==> src/rtl/stim_serial_tx_if.sv <==
// Word handshake between the stimulus sequencer and the serial transmitter.
//   in_data   : word to send, sampled when in_valid && out_ready
//   in_valid  : sequencer has a word
//   out_ready : transmitter is idle and can take a word
// master = sequencer side, slave = transmitter side.
interface stim_serial_tx_if #(
    parameter int unsigned WIDTH = 8
) ();
    logic [WIDTH-1:0] in_data;
    logic             in_valid;
    logic             out_ready;

    modport master (
        output in_data,
        output in_valid,
        input  out_ready
    );

    modport slave (
        input  in_data,
        input  in_valid,
        output out_ready
    );
endinterface

==> src/rtl/stim_serial_tx.sv <==
// stim_serial_tx: bit-serial transmitter driving a DUT's 1-bit sampled input.
// Frames an accepted word as start bit, WIDTH data bits LSB first, optional
// even-parity bit, stop bit; every line bit is held for CLKS_PER_BIT cycles.
//
// Optional feature: define STIM_TX_PARITY_EN to insert a PARITY state
// between DATA and STOP.
//
// Ports:
//   clock_10   : clock, rising edge
//   clock_12   : synchronous active-high reset
//   bus        : slave side of the word handshake (in_data/in_valid/out_ready)
//   out_serial : registered serial line
//   out_busy   : registered, high while a frame is in progress
//   out_done   : registered, one-cycle pulse on the last stop-bit cycle
module stim_serial_tx #(
    parameter int unsigned WIDTH        = 8,
    parameter int unsigned CLKS_PER_BIT = 4,
    parameter logic        IDLE_LEVEL   = 1'b1
) (
    input  logic                  clock_10,
    input  logic                  clock_12,
    stim_serial_tx_if.slave       bus,
    output logic                  out_serial,
    output logic                  out_busy,
    output logic                  out_done
);

    localparam int unsigned CNT_W = (CLKS_PER_BIT > 1) ? $clog2(CLKS_PER_BIT) : 1;
    localparam int unsigned BIT_W = (WIDTH > 1) ? $clog2(WIDTH) : 1;
    localparam logic [CNT_W-1:0] CNT_LAST = CNT_W'(CLKS_PER_BIT - 1);
    localparam logic [BIT_W-1:0] BIT_LAST = BIT_W'(WIDTH - 1);

`ifdef STIM_TX_PARITY_EN
    typedef enum logic [2:0] {
        IDLE   = 3'd0,
        START  = 3'd1,
        DATA   = 3'd2,
        PARITY = 3'd3,
        STOP   = 3'd4
    } state_t;
`else
    typedef enum logic [1:0] {
        IDLE  = 2'd0,
        START = 2'd1,
        DATA  = 2'd2,
        STOP  = 2'd3
    } state_t;
`endif

    state_t             state_q, state_d;
    logic [CNT_W-1:0]   cnt_q, cnt_d;
    logic [BIT_W-1:0]   bit_q, bit_d;
    logic [WIDTH-1:0]   shift_q, shift_d;
    logic               serial_q, serial_d;
    logic               ready_q, ready_d;
    logic               busy_q, busy_d;
    logic               done_q, done_d;
`ifdef STIM_TX_PARITY_EN
    logic               parity_q, parity_d;
`endif

    logic               cnt_wrap_c;
    logic               accept_c;

    assign cnt_wrap_c = (cnt_q == CNT_LAST);
    assign accept_c   = bus.in_valid && ready_q;

    // State register and registered outputs
    always_ff @(posedge clock_10) begin
        if (clock_12) begin
            state_q  <= IDLE;
            cnt_q    <= '0;
            bit_q    <= '0;
            shift_q  <= '0;
            serial_q <= IDLE_LEVEL;
            ready_q  <= 1'b1;
            busy_q   <= 1'b0;
            done_q   <= 1'b0;
`ifdef STIM_TX_PARITY_EN
            parity_q <= 1'b0;
`endif
        end else begin
            state_q  <= state_d;
            cnt_q    <= cnt_d;
            bit_q    <= bit_d;
            shift_q  <= shift_d;
            serial_q <= serial_d;
            ready_q  <= ready_d;
            busy_q   <= busy_d;
            done_q   <= done_d;
`ifdef STIM_TX_PARITY_EN
            parity_q <= parity_d;
`endif
        end
    end

    // Next-state, counters and datapath
    always_comb begin
        state_d  = state_q;
        cnt_d    = cnt_q;
        bit_d    = bit_q;
        shift_d  = shift_q;
`ifdef STIM_TX_PARITY_EN
        parity_d = parity_q;
`endif

        unique case (state_q)
            IDLE: begin
                if (accept_c) begin
                    state_d  = START;
                    cnt_d    = '0;
                    bit_d    = '0;
                    shift_d  = bus.in_data;
`ifdef STIM_TX_PARITY_EN
                    parity_d = ^bus.in_data;
`endif
                end
            end

            START: begin
                if (cnt_wrap_c) begin
                    state_d = DATA;
                    cnt_d   = '0;
                end else begin
                    cnt_d = cnt_q + CNT_W'(1);
                end
            end

            DATA: begin
                if (cnt_wrap_c) begin
                    cnt_d   = '0;
                    shift_d = shift_q >> 1;
                    if (bit_q == BIT_LAST) begin
                        bit_d = '0;
`ifdef STIM_TX_PARITY_EN
                        state_d = PARITY;
`else
                        state_d = STOP;
`endif
                    end else begin
                        bit_d = bit_q + BIT_W'(1);
                    end
                end else begin
                    cnt_d = cnt_q + CNT_W'(1);
                end
            end

`ifdef STIM_TX_PARITY_EN
            PARITY: begin
                if (cnt_wrap_c) begin
                    state_d = STOP;
                    cnt_d   = '0;
                end else begin
                    cnt_d = cnt_q + CNT_W'(1);
                end
            end
`endif

            STOP: begin
                if (cnt_wrap_c) begin
                    state_d = IDLE;
                    cnt_d   = '0;
                end else begin
                    cnt_d = cnt_q + CNT_W'(1);
                end
            end

            default: begin
                state_d = IDLE;
                cnt_d   = '0;
                bit_d   = '0;
            end
        endcase
    end

    // Output next values derived from the upcoming state so the line is registered
    always_comb begin
        serial_d = IDLE_LEVEL;
        ready_d  = (state_d == IDLE);
        busy_d   = (state_d != IDLE);
        // Done lands on the final stop cycle: entering STOP's last count
        done_d   = (state_d == STOP) && (cnt_d == CNT_LAST);

        unique case (state_d)
            IDLE:    serial_d = IDLE_LEVEL;
            START:   serial_d = ~IDLE_LEVEL;
            DATA:    serial_d = shift_d[0];
`ifdef STIM_TX_PARITY_EN
            PARITY:  serial_d = parity_d;
`endif
            STOP:    serial_d = IDLE_LEVEL;
            default: serial_d = IDLE_LEVEL;
        endcase
    end

    assign bus.out_ready = ready_q;
    assign out_serial    = serial_q;
    assign out_busy      = busy_q;
    assign out_done      = done_q;

endmodule
==> src/flat_wrapper.sv <==
// flat-port wrapper written by rule: the top's interface ports become plain ports
module stim_serial_tx_flat 
#(
    parameter int unsigned WIDTH        = 8,
    parameter int unsigned CLKS_PER_BIT = 4,
    parameter logic        IDLE_LEVEL   = 1'b1
)
  (clock_10, clock_12, out_serial, out_busy, out_done, bus_in_data, bus_in_valid, bus_out_ready);
  stim_serial_tx_if #(.WIDTH(WIDTH)) bus_i ();
  input  logic clock_10;
  input  logic clock_12;
  output logic out_serial;
  output logic out_busy;
  output logic out_done;
  input wire logic [$bits(bus_i.in_data)-1:0] bus_in_data;
  input wire logic [$bits(bus_i.in_valid)-1:0] bus_in_valid;
  output wire logic [$bits(bus_i.out_ready)-1:0] bus_out_ready;
  assign bus_i.in_data = bus_in_data;
  assign bus_i.in_valid = bus_in_valid;
  assign bus_out_ready = bus_i.out_ready;
  stim_serial_tx #(.WIDTH(WIDTH), .CLKS_PER_BIT(CLKS_PER_BIT), .IDLE_LEVEL(IDLE_LEVEL)) u_core (.clock_10(clock_10), .clock_12(clock_12), .bus(bus_i), .out_serial(out_serial), .out_busy(out_busy), .out_done(out_done));
endmodule
==> config.mk <==
export PLATFORM = ihp-sg13g2
export DESIGN_NAME = stim_serial_tx_flat
export DESIGN_NICKNAME = d
export VERILOG_FILES = /design/src/rtl/stim_serial_tx_if.sv /design/src/rtl/stim_serial_tx.sv /design/src/flat_wrapper.sv
export SDC_FILE = /design/constraint.sdc
export NUM_CORES = 1
export LEC_CHECK = 0
export BUFFER_PORTS_ARGS = -buffer_cell sg13g2_buf_4
export CAP_MARGIN = 10
export CORE_UTILIZATION = 43
export CTS_CLUSTER_DIAMETER = 150
export DETAILED_ROUTE_END_ITERATION = 10
export GPL_ROUTABILITY_DRIVEN = 0
export PLACE_DENSITY = 0.75
export SLEW_MARGIN = 20
export SYNTH_ARGS = -nofsm -noshare
export SYNTH_HDL_FRONTEND = slang
export SYNTH_SLANG_ARGS = --single-unit
==> constraint.sdc <==
create_clock -name clock_10 -period 1.2 [get_ports clock_10]
set_input_delay 0.18 -clock clock_10 [delete_from_list [all_inputs] [get_ports clock_10]]
set_output_delay 0.18 -clock clock_10 [all_outputs]
set_load 0.005 [all_outputs]
# [After elaboration in Yosys (flattened, before gate mapping)]
# Index checks and enable logic that the tools add are counted.
# W data, S select, Z words.
[word_totals] regBits=19 inputBits=11 output_inout_bits=4 elab_cells=48
[classes] n_addsub=2 n_eq_ne=11 mux=17 n_reduce_logical=9
[op_table] cell="$mux W8" count=2
[op_table] cell="$pmux W8 S2" count=1
[op_table] cell="$mux W2" count=7
[op_table] cell="$eq A2 B2 Y1 const B" count=6
[op_table] cell="$mux W3" count=3
[op_table] cell="$pmux W2 S4" count=1
[op_table] cell="$pmux W3 S2" count=1
[op_table] cell="$eq A2 B1 Y1 const B" count=2
[op_table] cell="$logic_not A2 Y1" count=2
[op_table] cell="$ne A2 B1 Y1 const B" count=2
[op_table] cell="$pmux W2 S2" count=1
[op_table] cell="$reduce_bool A2 Y1" count=2
[op_table] cell="$add A3 B1 Y3 const B" count=1
[op_table] cell="$eq A3 B3 Y1 const B" count=1
[op_table] cell="$pmux W1 S3" count=1
[op_table] cell="$reduce_and A3 Y1" count=1
[op_table] cell="$reduce_or A3 Y1" count=1
[op_table] cell="$add A2 B1 Y2 const B" count=1
[op_table] cell="$logic_and A1 B1 Y1" count=2
[op_table] cell="$reduce_or A2 Y1" count=1

# [Longest topological paths before layout]
# Gate-level depths: netlist of the first run.
[depth] depth_word=7 depth_mapped=7

# [Least setup slack after synthesis of the first run]
# OpenSTA, ideal clock, no wires.
[synth_timing] kind="register to register" start="reg u_core.state_q[1]" end="reg u_core.serial_q (netlist: u_core.out_serial)" setup_ns=0.124 t_arrival_ns=1.018 t_required_ns=1.076 setup_slack_ns=0.058 path_stages_with_launch=8 path_buffers=2 synth_period_minus_slack_ns=1.142 cell_sequence="dfrbpq_1 buf_16 nor2b_2 a22oi_1 buf_4 a221oi_1 a21oi_1 or4_1"
[synth_between] elab_chain_len=6
[synth_rtl] item="from (decl)" line="stim_serial_tx.sv:50" rtl="state_t state_q, state_d;"
[synth_rtl] item="from (signal assigned)" line="stim_serial_tx.sv:83" rtl="state_q <= state_d;"
[synth_rtl] item="$mux W2" line="stim_serial_tx.sv:133" rtl="if (bit_q == BIT_LAST) begin"
[synth_rtl] item="$mux W2" line="stim_serial_tx.sv:130" rtl="if (cnt_wrap_c) begin"
[synth_rtl] item="$pmux W2 S4" line="stim_serial_tx.sv:107" rtl="unique case (state_q)"
[synth_rtl] item="$eq A2 B2 Y1 or $logic_not A2 Y1 (tied branches)" line="stim_serial_tx.sv:184" rtl="unique case (state_d)"
[synth_rtl] item="$reduce_or A2 Y1 (no source line)"
[synth_rtl] item="$pmux W1 S3 (*)" line="stim_serial_tx.sv:184"
[synth_rtl] item="to (signal assigned)" line="stim_serial_tx.sv:87" rtl="serial_q <= serial_d;"
[synth_rtl] item="to (decl)" line="stim_serial_tx.sv:54" rtl="logic serial_q, serial_d;"
# Every way passes the cells marked *; elsewhere a longest branch is shown, timed or not.
# A chain may end at the register's enable or synchronous reset.

# [Worst setup path after layout of the first run]
[layout_timing] start="reg u_core.cnt_q[0]" end="reg u_core.serial_q (netlist: u_core.out_serial)"
[layout_between] elab_chain_len=6
[layout_rtl] item="from (decl)" line="stim_serial_tx.sv:51" rtl="logic [CNT_W-1:0] cnt_q, cnt_d;"
[layout_rtl] item="from (signal assigned)" line="stim_serial_tx.sv:84" rtl="cnt_q <= cnt_d;"
[layout_rtl] item="$eq A2 B2 Y1 (*)" line="stim_serial_tx.sv:65" rtl="assign cnt_wrap_c = (cnt_q == CNT_LAST);"
[layout_rtl] item="$mux W2 (on tied branches)" line="stim_serial_tx.sv:160, stim_serial_tx.sv:121, stim_serial_tx.sv:130"
[layout_rtl] item="$pmux W2 S4" line="stim_serial_tx.sv:107"
[layout_rtl] item="$eq A2 B2 Y1 or $logic_not A2 Y1 (tied branches)" line="stim_serial_tx.sv:184"
[layout_rtl] item="$reduce_or A2 Y1 (no source line)"
[layout_rtl] item="$pmux W1 S3 (*)" line="stim_serial_tx.sv:184"
# Every way passes the cells marked *; elsewhere a longest branch is shown, timed or not. The select of a mux whose other input is x is not followed.

==> out/metrics.cfg, run 1 <==
[global_routing]
grt_pass1_wl_mm=4.42
grt_pass1_vias=725
grt_overflow_total=0
grt_max_degree=9
antenna_found_initial=0
track_usage_pct=4.48

[cells_and_area]
fill_cells=222
design_area_um2=2000
fin_cells=132
antenna_cells=0
fin_util_pct=53.5
area_growth_pct=19.5
layout-drive-gt1-share_pct=18.2
nNetsFinal=144

[critical_path]
crit_type=reg2reg
regToRegStartpoint=u_core.cnt_q[0]
critPathRequiredTime_ps=1280
worstSetupEndpointType=flip-flop
startpoint=u_core.cnt_q[0]
critPathMaxFanout=7
start_kind=flip-flop
arrival_ps=1210

[sta]
finalClockSkew_ps=6.63
setup_viol=0
drv_fanout=0
rsz0062_at_grt=false
period_needed_ps=1130
max_freq_mhz=884
final.period_utilization_pct=94.3
finalMaxSlewViolations=0
slew-limit-headroom_pct=92.2
fin_ws_ps=68.7
worst_pin_slew_ps=196
hold_viol_final=0
fin_setup_tns_ps=0

[synth]
ys_seq_area_share_pct=55.5
synth_top_area_cell=dfrbpq_1
yosysWarningCount=1
synth_seq_cells=19
ys_types=27
ys.flop_type=dfrbpq_1
syn_area_um2=1680
yosysTopAreaCellShare_pct=55.5
syn_inst=93
syn_avg_cell_area_um2=18.0
yosys-top-cells-area=dfrbpq_1 56%, a21oi_1 6.0%, a22oi_1 5.2%

[clock_network]
cts_root_buf=buf_2
path_clk_slew_ps=60
cts_tree=done
htreeDepth=2
clkSinkCount=19
clock_path_buffers=2
hold_buffers=0
clock_latency_ps=190
cts_made_buffers=5

[placement]
placed_area_um2=1930
port_buffers=14
dpl.cell_count=124
place_worst_setup_slack_ps=72.2
post-dp-hpwl_mm=2.01

[floorplanning]
die_area_um2=9490
start_util_pct=44.8
rows=16
die_h_um=97.4
coreArea_um2=3740
pin_count=15
die_w_um=97.4
tapCellCount=0

[routing]
viasPerCell=5.60
first_iter_violations=72
wirelength_mm=2.58
drc=0
first_pass_iters=4
wire_per_inst_um=19.6
antenna_left=0
route.vias.total=739

[run_status]
status=finished, final reports clean

[power]
p_int_mw=1.02
ir_worst_vdd_v=0.00315
p_seq_share_pct=74.1
clkPwrFrac_pct=18.1
p_sw_share_pct=16.0
p_leak_nw=116
power_frac_comb_pct=7.8
powerDensity_nw_per_um2=606
power.net_switching_uw=194

[worst_hold_path]
worstHoldPathType=in2reg
hp-start=clock_12

[flow_run]
maxCapViolations=0

sequential cells by signal, indices dropped and copies added, names as in the netlist:
| signal | count |
|---|---|
| u_core.out_serial | 1 |
| u_core.shift_q | 8 |
| u_core.bus.out_ready | 1 |
| u_core.bit_q | 3 |
| u_core.out_busy | 1 |
| u_core.state_q | 2 |
| u_core.out_done | 1 |
| u_core.cnt_q | 2 |
final cells by class:
cell class,instances,area (µm²),share of cell area [%]
flip-flops and latches,19,933,46.6
multi-input cells,64,610,30.4
repair buffers,22,261,13.0
tie cells,19,138,6.88
clock buffers,5,45.4,2.26
inverters,2,10.9,0.543
clock inverters,1,5.44,0.272
per-layer routing:
layer / GRT usage (%) / routed length (µm)
Metal2: 11.5 / 1340
Metal3: 6.87 / 1130
Metal4: 0.159 / 110
Metal5: 0 / 0
kinds of logic (layout without fill, tap and decap cells):
family / after synthesis / in the layout / synth area share, %
other cells: 1 / 19 / 0.433
simple gates: 39 / 39 / 20.6
buf+inv: 9 / 30 / 7.79
flops: 19 / 19 / 55.5
xor+xnor: 3 / 3 / 2.60
compound gates: 22 / 22 / 13.1
final timing paths:
| kind | slack [ps] | to | depth (start not counted) |
|---|---|---|---|
| min | 140 | u_core.out_busy | 2 |
| max | 70 | u_core.out_serial | 6 |
| min reg2reg | 310 | u_core.shift_q[4] | 2 |
| max reg2reg | 70 | u_core.out_serial | 6 |
layout by cell type (no fill, tap or decap):
cell / count
nand2_1: 9
a21oi_1: 11
nor2_2: 1
nand3_1: 1
tiehi: 19
and2_2: 2
a22oi_1: 8
nor4_1: 1
or2_1: 1
nor2_1: 9
buf_1: 8
a221oi_1: 1
nor3_1: 5
xor2_1: 3
inv_1: 3
dfrbpq_2: 1
buf_4: 14
and3_1: 2
o21ai_1: 2
dfrbpq_1: 18
buf_2: 5
nor2b_2: 1
and2_1: 2
or4_1: 1
nand2b_1: 1
nor2b_1: 2
nand4_1: 1
power by group through the flow:
stage	sequential, mW	clock, mW	combinational, mW
global route	0.899	0.252	0.106
floorplan	0.909	0	0.0588
CTS	0.898	0.226	0.0916
global placement	0.911	0	0.0882
finish	0.899	0.220	0.0946
detailed placement	0.912	0	0.0912
synthesized netlist by cell type, drive strengths merged (2+ instances only):
library cell	instances
nor2b	3
a22oi	8
and3	2
nor3	5
nand2	9
inv	2
a21oi	11
nor2	10
buf	7
dfrbpq	19
and2	4
o21ai	2
xor2	3
metrics by stage:
stage	power, mW	hold slack [ps]
after global routing	1.26	119
after detailed placement	1.00	293
after floorplan	0.968	276
after global placement	0.999	288
after CTS	1.22	133
final	1.21	143
worst max-delay path, stage by stage (launching register included):
cell and delay, ps:
dfrbpq_1 230, and2_2 160, a22oi_1 90, a221oi_1 210
buf_1 120, nor3_1 40, or4_1 180
what timing repair did:
action | CTS | global route
gates resized for setup | 0 | 2
setup buffers | 0 | 2
setup endpoints to repair | 0 | 1
Power figures use the tool's default switching activity.
==> inputs of run 2 (changes only) <==
==> constraint.sdc (replaced) <==
create_clock -name clock_10 -period 0.97 [get_ports clock_10]
set_input_delay 0.1455 -clock clock_10 [delete_from_list [all_inputs] [get_ports clock_10]]
set_output_delay 0.1455 -clock clock_10 [all_outputs]
set_load 0.005 [all_outputs]
==> run 2 against run 1 <==
The run now ends with negative setup slack unresolved. Design area increased by 8.9%. Die area unchanged. First-iteration DRC count decreased by 51%. Via count increased by 1.9%. Critical path type unchanged. Largest cell class unchanged.
==> out/metrics.cfg, run 2 (synthesis gave the netlist of run 1 again) <==
[run_status]
status=complete, but fails checks
violations=negative setup slack

[floorplanning]
pin_count=15
die_h_um=97.4
die_w_um=97.4
die_area_um2=9490
tapCellCount=0
rows=16
start_util_pct=44.8
coreArea_um2=3740

[cells_and_area]
top_register=u_core.shift_q
fin_util_pct=58.2
top_regs=u_core.shift_q x8, u_core.bit_q x3
layout-drive-gt1-share_pct=24.8
nNetsFinal=156
area_growth_pct=30.1
mostFrequentLayoutCell=tiehi
largest_reg_flops=8
fin_cells=145
antenna_cells=0
final_cell_mix=19 x tiehi, 17 x buf_1, 16 x dfrbpq_1

[sta]
worst_pin_slew_ps=198
max_freq_mhz=1000
finalMaxSlewViolations=0
slew-limit-headroom_pct=92.1
finalClockSkew_ps=5.78
period_needed_ps=997
fin_ws_ps=-27.2
rsz0062_at_grt=true
setup_viol=1
hold_viol_final=0
drv_fanout=0
final.period_utilization_pct=103

[routing]
metal2_length_mm=1.55
antenna_left=0
wl_metal3_mm=1.09
highest_layer=Metal4
wirelength_mm=2.76
metal4WireLength_um=122
drc=0
first_iter_violations=35
first_pass_iters=4
route.vias.total=753
viasPerCell=5.19
wire_per_inst_um=19.0

[clock_network]
cts_tree=done
htreeDepth=2
clock_latency_ps=190
cts_made_buffers=5
path_clk_slew_ps=60
clkSinkCount=19
clock_path_buffers=2
cts_root_buf=buf_2

[global_routing]
grt_overflow_total=0
grt_pass1_vias=763
grt_pass1_wl_mm=4.56
antenna_found_initial=0
grt_max_degree=9
track_usage_pct=4.77

[critical_path]
arrival_ps=1070
r2r_slack_ps=-30
critPathMaxFanout=4
start_kind=flip-flop
crit_type=reg2reg
worstSetupEndpointType=flip-flop
critPathRequiredTime_ps=1040

[power]
p_leak_nw=106
powerDensity_nw_per_um2=704
ir_worst_vdd_v=0.00607

[placement]
dpl.cell_count=132
post-dp-hpwl_mm=2.10
port_buffers=14

[worst_hold_path]
worstHoldPathType=in2reg

[flow_run]
maxCapViolations=0

[run 2: cell count changes in the layout (fill, tap and decap cells not counted), sizes merged]
cell	before	now
buf	27	40
[run 2: cell type report]
class	instances	area, µm²
Timing Repair Buffer	34	399
Clock inverter	1	5.44
Tie cell	19	138
Clock buffer	6	52.6
Sequential cell	19	936
Fill cell	213	1560
Inverter	2	10.9
Multi-Input combinational cell	64	639
[run 2: final timing paths]
| path | from | to | cells after the start |
|---|---|---|---|
| max | u_core.state_q[1] | u_core.out_serial | 5 |
| min | clock_12 | u_core.state_q[1] | 2 |
| max reg2reg | u_core.state_q[1] | u_core.out_serial | 5 |
| min reg2reg | u_core.shift_q[1] | u_core.shift_q[1] | 2 |
[run 2: metal layers]
layer,global-route usage [%],vias to the layer above
Metal3,6.52,24
Metal4,0,0
Metal1,-,421
Metal2,13.5,308
Metal5,0,-
[run 2: metrics by stage]
| stage | setup WS (ps) | hold WS (ps) | total power [mW] | TNS [ps] | instance area, µm² |
|---|---|---|---|---|---|
| 3_3_place_gp | 3.23 | 289 | 1.25 | 0 | 2010 |
| 3_5_place_dp | -52.5 | 295 | 1.25 | -78.6 | 2010 |
| 2_1_floorplan | -118 | 261 | 1.20 | -118 | 1810 |
| 5_1_grt | -104 | 67.4 | 1.60 | -210 | 2180 |
| 6_report | -27.2 | 98.9 | 1.54 | -27.2 | 2180 |
| 4_1_cts | -26.6 | 91.7 | 1.53 | -26.6 | 2110 |
[run 2: critical path: stages (launching register included)]
cell and delay (ps):
dfrbpq_2 210, nor2_2 90, a22oi_1 100, a221oi_1 200, a21oi_1 110, or4_1 170
[run 2: where the power goes]
part	internal, mW	total [mW]	switching, mW
combinational	0.0725	0.141	0.0689
clock	0.117	0.285	0.168
sequential	1.10	1.11	0.0117
[run 2: timing repair]
action / CTS / global route
setup buffers: 4 / 2
hold buffers: 0 / 0
resized for setup: 3 / 10
endpoints found under the setup margin: 7 / 11
pin swaps: 5 / 3
==> inputs of run 3 (changes only) <==
--- a/config.mk
+++ b/config.mk
@@ -7,11 +7,13 @@
 export LEC_CHECK = 0
 export BUFFER_PORTS_ARGS = -buffer_cell sg13g2_buf_4
 export CAP_MARGIN = 10
-export CORE_UTILIZATION = 43
+export CELL_PAD_IN_SITES_DETAIL_PLACEMENT = 0
+export CELL_PAD_IN_SITES_GLOBAL_PLACEMENT = 1
+export CORE_UTILIZATION = 40
 export CTS_CLUSTER_DIAMETER = 150
 export DETAILED_ROUTE_END_ITERATION = 10
 export GPL_ROUTABILITY_DRIVEN = 0
-export PLACE_DENSITY = 0.75
+export PLACE_DENSITY = 0.83
 export SLEW_MARGIN = 20
 export SYNTH_ARGS = -nofsm -noshare
 export SYNTH_HDL_FRONTEND = slang
==> run 3 against run 2 <==
The flow still finishes with violations (negative setup slack). First-iteration DRC count up 26%. Critical endpoint unchanged. Flip-flop and latch count stayed put. Design area is 2.2% lower. Register-to-register slack barely moved. Die area up 4.8%. Clock skew rose by 2.6 ps. Critical path type unchanged. Non-clock buffer count is 1 higher. Largest power group unchanged. Via count increased by 1.5%.
==> out/metrics.cfg, run 3 (synthesis gave the netlist of run 1 again) <==
[run_status]
status=complete, but fails checks
violations=negative setup slack

[critical_path]
crit_type=reg2reg
crit_slowest_cell=dfrbpq_2
worstSetupEndpointType=flip-flop
start_kind=flip-flop
arrival_ps=1070
path_delay_family=compound AO/OA/AOI/OAI gates
cp.buffers_inverters=0
cp_cell_sequence=nor2_2 -> a22oi_1 -> a221oi_1 -> a21oi_1 -> or4_1
critPathRequiredTime_ps=1050
slowest_delay_ps=210
critPathMaxFanout=4

[sta]
rsz0062_at_grt=true
setup_viol=1
period_needed_ps=996
fin_ws_ps=-25.5
hold_viol_final=0
max_freq_mhz=1000
worst_pin_slew_ps=196
final.period_utilization_pct=103
finalMaxSlewViolations=0
finalClockSkew_ps=8.36
holdWs_ps=107
slew-limit-headroom_pct=92.2
drv_fanout=0

[worst_hold_path]
worstHoldPathType=in2reg

[routing]
first_iter_violations=44
first_pass_iters=4
route.vias.total=764
antenna_left=0
metal2_length_mm=1.46
wire_per_inst_um=18.4
metal4WireLength_um=55
wirelength_mm=2.70
viasPerCell=5.20
wl_metal3_mm=1.19
highest_layer=Metal4
drc=0

[floorplanning]
die_h_um=99.7
coreArea_um2=3890
die_area_um2=9950
start_util_pct=43.1
rows=16
tapCellCount=0
die_w_um=99.7
pin_count=15

[cells_and_area]
area_growth_pct=27.2
nNetsFinal=157
largest_reg_flops=8
top_register=u_core.shift_q
mostFrequentLayoutCell=buf_1
fill_cells=234
antenna_cells=0
top_regs=u_core.shift_q x8, u_core.bit_q x3
layout-drive-gt1-share_pct=19.7
design_area_um2=2130
final_cell_mix=22 x buf_1, 19 x tiehi, 16 x dfrbpq_1

[placement]
port_buffers=14
post-dp-hpwl_mm=1.99
placed_area_um2=2020

[global_routing]
grt_overflow_total=0
antenna_found_initial=0
track_usage_pct=4.36
grt_pass1_vias=792
grt_max_degree=9
grt_pass1_wl_mm=4.46

[clock_network]
clock_latency_ps=190
cts_tree=done
cts_made_buffers=5
hold_buffers=0
clock_path_buffers=2
cts_root_buf=buf_2
path_clk_slew_ps=60
htreeDepth=2
clkSinkCount=19

[flow_run]
maxCapViolations=0

[power]
ir_worst_vdd_v=0.00656
p_leak_nw=116
powerDensity_nw_per_um2=723

==> run 3: per-layer routing <==
layer | GRT usage (%) | up-vias
Metal1 | - | 423
Metal2 | 11.4 | 329
Metal3 | 6.62 | 12
Metal4 | 0 | 0
Metal5 | 0 | -
==> run 3: final timing paths <==
| kind | startpoint | endpoint | slack [ps] | depth (start not counted) |
|---|---|---|---|---|
| max | u_core.state_q[0] | u_core.out_serial | -30 | 5 |
| min | clock_12 | u_core.shift_q[4] | 110 | 2 |
| max reg2reg | u_core.state_q[0] | u_core.out_serial | -30 | 5 |
| min reg2reg | u_core.shift_q[1] | u_core.shift_q[1] | 310 | 2 |
==> run 3: final cells by class <==
type	count	area (µm²)	area share [%]
tie	19	138	6.47
timing repair buffer	35	363	17.0
sequential	19	936	43.9
multi-input combinational	64	619	29.0
inverter	2	10.9	0.511
clock inverter	1	5.44	0.255
clock buffer	7	59.9	2.81
==> run 3: repair_timing <==
item | CTS | global route
gates resized for setup | 3 | 2
pin swaps | 7 | 1
endpoints found under the setup margin | 2 | 14
setup buffers | 4 | 2
cloned | 0 | 0
==> run 3: where the power goes <==
group / internal, mW / switching (mW) / total [mW]
sequential: 1.10 / 0.0117 / 1.11
clock: 0.128 / 0.171 / 0.300
combinational: 0.0663 / 0.0664 / 0.133
total: 1.29 / 0.249 / 1.54
==> run 3: per-stage QoR <==
step | utilization [%] | setup TNS [ps] | power (mW) | worst slack (ps) | cells
after floorplan | - | -118 | 1.20 | -118 | 111
after global placement | 51.9 | -4.94 | 1.25 | -4.94 | 135
after detailed placement | 51.9 | -53.3 | 1.25 | -47.0 | 135
after CTS | 54.5 | -11.6 | 1.56 | -6.36 | 147
after global routing | 54.8 | -328 | 1.61 | -103 | 147
final | 54.8 | -25.5 | 1.54 | -25.5 | 147
==> run 3: worst reg2reg max path, stage delays in order, from the launching register on <==
cell	delay, ps
dfrbpq_2	210
nor2_2	90
a22oi_1	110
a221oi_1	210
a21oi_1	110
or4_1	160
